$ cat config.mk
export PLATFORM = asap7
export DESIGN_NAME = pes_gray_codec
export DESIGN_NICKNAME = d
export VERILOG_FILES = /design/src/rtl/pes_gray_codec.sv
export SDC_FILE = /design/constraint.sdc
export NUM_CORES = 1
export LEC_CHECK = 0
export ABC_AREA = 1
export BUFFER_PORTS_ARGS = -buffer_cell BUFx2_ASAP7_75t_R
export CAP_MARGIN = 5
export CORE_ASPECT_RATIO = 1.1
export CORE_MARGIN = 0.5
export CORE_UTILIZATION = 25
export CORNER = BC
export DETAILED_ROUTE_END_ITERATION = 16
export GPL_TIMING_DRIVEN = 0
export PLACE_DENSITY = 0.49
export SYNTH_ARGS = -nofsm -noshare
export SYNTH_HDL_FRONTEND = slang
export SYNTH_SLANG_ARGS = --single-unit
$ cat constraint.sdc
# times in ps, capacitances in fF
create_clock -name clk -period 250 [get_ports clk]
set_input_delay 50 -clock clk [delete_from_list [all_inputs] [get_ports clk]]
set_output_delay 50 -clock clk [all_outputs]
set_load 5 [all_outputs]
$ cat src/rtl/pes_gray_codec.sv
// Pipelined binary<->Gray codec with per-word mode and valid/ready flow control.
// Optional Gray-step checker on decode words is enabled by defining PES_GRAY_STEP_CHECK_EN.
module pes_gray_codec #(
  parameter int WIDTH = 4,
  parameter int PIPE  = 2
) (
  input  logic             clk,
  input  logic             rst,
  input  logic             in_valid,
  output logic             in_ready,
  input  logic [WIDTH-1:0] in_data,
  input  logic             in_mode,
  output logic             out_valid,
  input  logic             out_ready,
  output logic [WIDTH-1:0] out_data,
  output logic             out_mode,
  output logic             out_step_err
);

  // Handshake: a word moves across a port on a rising edge where valid && ready;
  // a held output word keeps data/mode/err stable until it is taken.

  localparam int SLICE = (WIDTH + PIPE - 1) / PIPE;

  if (PIPE < 1 || PIPE > 4 || WIDTH < 2 || WIDTH > 64 || PIPE > WIDTH) begin : g_bad_params
    $error("pes_gray_codec: illegal WIDTH/PIPE combination");
  end

  logic in_err;

`ifdef PES_GRAY_STEP_CHECK_EN
  logic [WIDTH-1:0] hist_q;
  logic             hist_valid_q;
  logic [6:0]       diff_ones;

  // A legal Gray step changes exactly one bit; a repeat (zero bits) is also flagged.
  always_comb begin
    diff_ones = 7'd0;
    for (int i = 0; i < WIDTH; i++) begin
      diff_ones = diff_ones + {6'd0, in_data[i] ^ hist_q[i]};
    end
    in_err = in_mode && hist_valid_q && (diff_ones != 7'd1);
  end

  always_ff @(posedge clk) begin
    if (rst) begin
      hist_q       <= '0;
      hist_valid_q <= 1'b0;
    end else if (in_valid && in_ready && in_mode) begin
      hist_q       <= in_data;
      hist_valid_q <= 1'b1;
    end
  end
`else
  assign in_err = 1'b0;
`endif

  for (genvar k = 0; k < PIPE; k++) begin : g_stage
    // Decode slice owned by this stage, MSB slice first; may be empty at odd widths.
    localparam int HI = WIDTH - 1 - k * SLICE;
    localparam int LO = (WIDTH - (k + 1) * SLICE > 0) ? WIDTH - (k + 1) * SLICE : 0;

    logic             valid_q;
    logic             mode_q;
    logic             err_q;
    logic [WIDTH-1:0] data_q;
    logic [WIDTH-1:0] data_d;
    logic             load;
    logic             take;
    logic             carry;
    logic             src_valid;
    logic             src_mode;
    logic             src_err;
    logic [WIDTH-1:0] src_data;

    if (k == 0) begin : g_head
      assign src_valid = in_valid;
      assign src_mode  = in_mode;
      assign src_err   = in_err;
      assign src_data  = in_data;
    end else begin : g_body
      assign src_valid = g_stage[k-1].valid_q;
      assign src_mode  = g_stage[k-1].mode_q;
      assign src_err   = g_stage[k-1].err_q;
      assign src_data  = g_stage[k-1].data_q;
    end

    if (k == PIPE - 1) begin : g_tail
      assign take = out_ready;
    end else begin : g_mid
      assign take = g_stage[k+1].load;
    end

    assign load = !valid_q || take;

    // Bits above HI are already binary, so carry tracks b[i+1] while walking down.
    always_comb begin
      data_d = src_data;
      carry  = 1'b0;
      if (src_mode) begin
        for (int i = WIDTH - 1; i >= 0; i--) begin
          if (i <= HI && i >= LO) begin
            data_d[i] = carry ^ src_data[i];
          end
          carry = data_d[i];
        end
      end else if (k == 0) begin
        data_d = src_data ^ (src_data >> 1);
      end
    end

    always_ff @(posedge clk) begin
      if (rst) begin
        valid_q <= 1'b0;
        mode_q  <= 1'b0;
        err_q   <= 1'b0;
        data_q  <= '0;
      end else if (load) begin
        valid_q <= src_valid;
        if (src_valid) begin
          data_q <= data_d;
          mode_q <= src_mode;
          err_q  <= src_err;
        end
      end
    end
  end

  assign in_ready     = g_stage[0].load;
  assign out_valid    = g_stage[PIPE-1].valid_q;
  assign out_data     = g_stage[PIPE-1].data_q;
  assign out_mode     = g_stage[PIPE-1].mode_q;
  assign out_step_err = g_stage[PIPE-1].err_q;

endmodule

# Word-level counts from Yosys, hierarchy flattened
# Index checks and enable logic that the tools add are counted.
# classes
n_reduce_logical	6
eq_ne	0
n_bitwise	4
mul	0
magnitude_cmp	0
muxes	3
n_shift	0
div	0
addsub	0
# ops
op	count
$mux W2	3
$reduce_and A2 Y1	2
$xor A4 B3 Y4	1
$xor A1 B1 Y1	3
$logic_not A1 Y1	2
$logic_or A1 B1 Y1	2
# word_totals
mem_count	0
latchBits	0
wordCells	19
rom_bits	0
mem_bits_rw	0
regBits	12

# Depth between registers and ports, before layout
# Gate-level depths: netlist of run 1.
# logic_depth
ltp_word	4
depth_mapped	5

# Worst setup path after synthesis of run 1
# Ideal clock, no wire load.
# synth_path
path_kind	reg2out
from	register g_stage[1].valid_q, in the netlist out_valid
to	output in_ready
n_path_buf	0
required_ps	200.0
t_arrival_ps	93.8
stages_incl_launch_ff	4
setup_slack_ps	106.2
path_cell_list	DFFHQNx1 -> NOR2x2 -> AND2x2 -> INVx1
# synth_via
elab_chain_len	3
# synth_rtl
item	line	text
start, declared	63	logic valid_q;
start signal, assigned	119	valid_q <= src_valid;
$logic_not A1 Y1	94	assign load = !valid_q || take;
$logic_or A1 B1 Y1 (2 in series)	94	
end, declared	10	output logic in_ready,
# No other way between the ends.

# Final worst setup path of run 1
# Same ends and word-level chain as after synthesis.

==> impl_metrics.yaml, run 1 <==
setup_path:
  cp.required_ps: 200
  critPathSlowestCell: "DFFHQNx1"
  crit_path_end: "in_ready"
  path_delay_family: "flip-flops"
  crit_start: "out_valid"
  crit_path_max_incr_delay_ps: 50
  worst_setup_path_start_kind: "flop"
  r2r-start: "out_valid"
  critPathMaxFanout: 3
  reg2reg_setup_slack_ps: 112
  criticalPathCategory: "reg2out"
  cp.arrival_ps: 139
  crit_cells: 4
  r2r-end: "g_stage[0].data_q[1]"
  worstRegToRegCells: 5
  path_buf_inv: 2
  endpoint_kind: "primary output"
  path_cells: "NOR2x2 > AND2x2 > INVx1 > BUFx2"
yosys:
  ys_ff_latch: 12
  yosys_warnings: 1
  yosysSeqAreaShare_pct: 37.8
  syn_inst: 77
  synth_nets: 86
  avgSynthCellArea_um2: 0.120
  synth_area_um2: 9.26
  synth_cell_types: 16
clock_tree:
  htree_levels: 1
  cts_sinks: 12
  cts_root_buffer: "BUFx2"
  clock_path_buffers: 2
  cts-resized-gates: 0
  postCtsSetupRepairBufs: 0
  clk_latency_ps: 30
  numCtsBuffers: 3
  holdBufCountCts: 0
  cts_tree: "built"
  cts.clk_slew.worst_paths_ps: 17
global_route:
  grt_pass1_vias: 582
  grt_pass1_wl_um: 224
  gr-total-overflow: 0
  grt_usage_pct: 3.73
  grt_max_degree: 11
routing:
  viasPerCell: 4.19
  route.detailed.drc: 0
  drtIter0Drc: 4
  wire_per_inst_um: 0.852
  firstDrtPassIters: 2
  antenna_left: 0
  routed_wl_um: 121
  routed-via-count: 595
pwr:
  comb_power_share_pct: 22.7
  swShare_pct: 30.0
  power.net_switching_uw: 51.4
  power.share.clock_pct: 29.8
  irDropWorstVdd_mv: 4.61
  power_density_mw_per_mm2: 14200
  pwr-share-seq_pct: 47.5
  p_leak_uw: 0.00631
  internal-power_uw: 120
die:
  core.rowCount: 23
  coreArea_um2: 35.5
  die_x_um: 6.80
  io-pin-count: 17
  dieArea_um2: 50.2
  die_y_um: 7.38
  start_util_pct: 26.0
timing:
  tightest_slew_ps: 61.3
  period_minus_slack_ps: 189
  slew_headroom_pct: 80.9
  hold_viol: 0
  setup_tns_ps: 0
  finalCritPeriodShare_pct: 75.7
  whs_ps: 33.6
  clock_skew_ps: 1.85
  max_freq_ghz: 5.29
  finalMaxSlewViolations: 0
  grt_setup_unrepaired: "false"
  setup_viol: 0
finish:
  mostFrequentLayoutCells: "BUFx2 (21), INVx1 (17), NAND2x1 (13)"
  final_common_cell: "BUFx2"
  drive_gt1_share_pct: 33.3
  diodes: 0
  stdcell_count: 142
  fin_util_pct: 33.8
  final_nets: 106
  area_growth_pct: 29.9
worst_hold_path:
  min_path_type: "in2reg"
status:
  status: "finished, final reports clean"
placement:
  dpl.hpwl_um: 105
  placed_cells: 138
  gp_congestion: 0.469
  portBuffers: 15
run:
  timing.max_cap.violations: 0
[state kept, by name (all words and copies together), names as in the netlist]
signal           flops
out_valid            1
g_stage.valid_q      1
out_mode             1
g_stage.mode_q       1
g_stage.data_q       4
out_data             4
[metal layers]
layer  wire length [µm]  GRT usage (%)  up-vias
M3                   52           6.53       22
M4                    4          0.968       12
M5                   12           2.72        0
M2                   52           8.29      293
M7                    0              0        -
M1                    -              -      268
M6                    0              0        0
[cells by family (layout without fill, tap and decap cells)]
group                  after synthesis  in the layout  share of synthesized area [%]
AO/OA/AOI/OAI                       21             21                           26.1
buffers and inverters               21             40                           11.0
AND/OR/NAND/NOR                     18             18                           17.6
flip-flops                          12             12                           37.8
XOR/XNOR                             4              4                           6.93
other                                1              1                          0.472
[cell usage after synthesis (all sizes together)]
| library cell | n | share of area (%) |
|---|---|---|
| DFFHQN | 12 | 38 |
| AND2 | 1 | 0.94 |
| AOI211 | 2 | 3.8 |
| INV | 18 | 8.7 |
| NOR2 | 3 | 3.5 |
| NAND2 | 13 | 12 |
| OA21 | 2 | 2.2 |
| OAI21 | 2 | 2.5 |
| TIELO | 1 | 0.47 |
| OR2 | 1 | 0.94 |
| AOI21 | 11 | 14 |
| AO21 | 4 | 3.8 |
| XNOR2 | 4 | 6.9 |
| BUF | 3 | 2.4 |
[power groups by stage]
stage | clock network (µW) | logic, µW | registers [µW]
2_1_floorplan | 0 | 31.1 | 83.6
3_3_place_gp | 0 | 39.1 | 83.8
3_5_place_dp | 0 | 39.3 | 83.9
4_1_cts | 52.2 | 39.3 | 81.4
5_1_grt | 55.1 | 40.9 | 81.6
6_report | 51.1 | 38.9 | 81.3
[worst min path at each step]
stage | cells past startpoint | slack [ps] | endpoint | start
after global placement | 1 | 36 | out_data[3] | g_stage[0].data_q[3]
after floorplan | 1 | 35 | out_data[3] | g_stage[0].data_q[3]
final | 2 | 34 | g_stage[0].valid_q | in_valid
after CTS | 2 | 33 | g_stage[0].valid_q | in_valid
after detailed placement | 1 | 36 | out_data[3] | g_stage[0].data_q[3]
after global routing | 2 | 32 | g_stage[0].valid_q | in_valid
[through the flow]
| stage | area (µm²) | total power [µW] | worst slack [ps] |
|---|---|---|---|
| finish | 12.0 | 171 | 60.9 |
| global route | 12.0 | 178 | 54.6 |
| CTS | 12.0 | 173 | 60.2 |
| detailed placement | 11.7 | 123 | 82.1 |
| global placement | 11.7 | 123 | 83.2 |
| floorplan | 9.26 | 115 | 106 |
[final cells by class]
class,count,area [µm²]
multi-input combinational,43,4.69
sequential,12,3.50
timing repair buffer,15,1.09
clock buffer,4,0.335
inverter,18,0.802
buffer,3,0.219
tie,1,0.0437
fill,186,23.5
tap,46,1.34
[worst reg2reg max path, stage delays in order, from the launching register on]
cell and delay [ps]:
DFFHQNx1 50, NOR2x2 15, AOI21x1 32, INVx2 17, NAND2x1 13, AOI21x1 9
Note: power is estimated with default switching activity, not from simulation.
==> run 2, diff against run 1 <==
PLACE_DENSITY = 0.5   (was 0.49)
clock period = 167 ps   (was 250 ps; I/O delays follow)
==> run 2 against run 1 <==
Against the previous run:
- setup slack got worse by 55 ps
- register-to-register slack got worse by 89 ps
- count of clock-buffer cells in the layout unchanged
- power up 51%
- critical path type unchanged
- non-clock buffer count increased by 2
- highest routed layer unchanged
- critical path depth stayed put
- sequential cell count is the same
- design area increased by 2.1%
- clock power rose by 51%
- first-iteration DRC count shrank 25%
- global-route usage increased by 0.20 points
- die area did not move
==> impl_metrics.yaml, run 2 (synthesis gave the netlist of run 1 again) <==
worst_hold_path:
  hold_depth: 2
  min_to: "g_stage[0].valid_q"
  min_path_type: "in2reg"
  min_from: "in_valid"
setup_path:
  critPathMaxFanout: 3
  endpoint_kind: "primary output"
  path_cells: "NOR2x2 > AND2x4 > INVx1 > BUFx3"
  crit_cells: 4
  reg2reg_setup_slack_ps: 23
  path_buf_inv: 2
  worst_setup_path_start_kind: "flop"
  path_delay_family: "flip-flops"
  cp.arrival_ps: 128
  r2r-end: "g_stage[0].data_q[0]"
  cp.required_ps: 134
  r2r-start: "out_valid"
  worstRegToRegCells: 6
  critPathSlowestCell: "DFFHQNx1"
  crit_path_max_incr_delay_ps: 46
  criticalPathCategory: "reg2out"
routing:
  wl_m4_um: 4
  viasPerCell: 4.20
  antenna_left: 0
  drtIter0Drc: 3
  firstDrtPassIters: 2
  wire_per_inst_um: 0.889
  routed-via-count: 605
  m2Wirelength_um: 52
  routed_wl_um: 128
  routed-wl-m3_um: 62
  route.detailed.drc: 0
finish:
  area_growth_pct: 32.6
  diodes: 0
  drive_gt1_share_pct: 34.7
  final_nets: 108
  n_fill_cell: 184
  mostFrequentLayoutCells: "BUFx2 (20), INVx1 (17), NAND2x1 (13)"
  stdcell_count: 144
  final_common_cell: "BUFx2"
timing:
  finalCritPeriodShare_pct: 96.3
  grt_setup_unrepaired: "false"
  period_minus_slack_ps: 161
  hold_viol: 0
  max_freq_ghz: 6.22
  tightest_slew_ps: 61.7
  finalMaxSlewViolations: 0
  setup_tns_ps: 0
  clock_skew_ps: 1.51
  whs_ps: 17.2
  worst_slack_ps: 6.10
  slew_headroom_pct: 80.7
  setup_viol: 0
pwr:
  p_leak_uw: 0.00664
  power_density_mw_per_mm2: 21100
  irDropWorstVdd_mv: 9.01
placement:
  placed_cells: 138
  post-place-ws_ps: 23.3
  gp_congestion: 0.469
  dpl.hpwl_um: 108
  portBuffers: 15
clock_tree:
  cts_sinks: 12
  htree_levels: 1
  cts_tree: "built"
  numCtsBuffers: 3
  cts_root_buffer: "BUFx2"
  clk_latency_ps: 30
  clock_path_buffers: 2
  cts.clk_slew.worst_paths_ps: 17
die:
  die_x_um: 6.80
  core.rowCount: 23
  io-pin-count: 17
  die_y_um: 7.38
  coreArea_um2: 35.5
  start_util_pct: 26.0
  dieArea_um2: 50.2
global_route:
  grt_pass1_vias: 579
  grt_max_degree: 11
  top_usage_layer: "M2"
  gr-total-overflow: 0
  grt_usage_pct: 3.93
  grt.m3_usage_pct: 7.07
  grt.m4_usage_pct: 0.704
  grt.m2_usage_pct: 8.39
  grt_pass1_wl_um: 233
status:
  status: "finished, final reports clean"
run:
  timing.max_cap.violations: 0
run 2: cell types whose count changed in the layout (fill, tap and decap cells not counted), sizes merged:
cell,before,now
BUF,22,24
run 2: how the worst max path moves through the flow:
stage	start	endpoint	slack (ps)
2_1_floorplan	out_valid	g_stage[0].data_q[1]	32
3_3_place_gp	out_valid	g_stage[0].data_q[0]	24
5_1_grt	out_valid	in_ready	0.5
4_1_cts	out_valid	in_ready	0.3
3_5_place_dp	out_valid	g_stage[0].data_q[0]	23
6_report	out_valid	in_ready	6
run 2: layout make-up:
| class | count | area [µm²] | share of cell area, % |
|---|---|---|---|
| inverter | 18 | 0.802 | 6.53 |
| timing repair buffer | 17 | 1.28 | 10.5 |
| tie | 1 | 0.0437 | 0.356 |
| multi-input combinational | 43 | 4.75 | 38.7 |
| tap | 46 | 1.34 | 10.9 |
| clock buffer | 4 | 0.335 | 2.73 |
| buffer | 3 | 0.219 | 1.78 |
| sequential | 12 | 3.50 | 28.5 |
run 2: power breakdown:
part / total (µW) / switching, µW / internal, µW / leakage [µW]
clock network: 77.0 / 38.4 / 38.6 / 0.000217
registers: 122 / 4.87 / 117 / 0.00194
logic: 60.2 / 34.9 / 25.4 / 0.00448
run 2: worst reg2reg max path: stages, from the launching register on:
cell and delay, ps:
DFFHQNx1 46, NOR2x2 13, BUFx3 15, AOI21x1 23
INVx2 19, NAND2x1 10, AOI21x1 8
run 2: timing repair:
item,in CTS,in global routing
setup buffers,1,1
gates resized for setup,0,2
cloned,0,0
hold buffers,0,0
setup endpoints to repair,1,1
pin swaps,0,1
run 2: per-stage QoR:
step | area (µm²) | power (µW) | util, %
floorplan | 9.26 | 172 | -
global placement | 11.7 | 184 | 32.9
detailed placement | 11.7 | 185 | 32.9
CTS | 12.1 | 259 | 34.1
global route | 12.3 | 266 | 34.5
finish | 12.3 | 259 | 34.5
run 2: layer usage:
layer  share of wire, %  up-vias
M7                    0        -
M6                    0        0
M5                  6.3        0
M4                  3.1       10
M3                   48       21
M2                   41      302
M1                    -      272
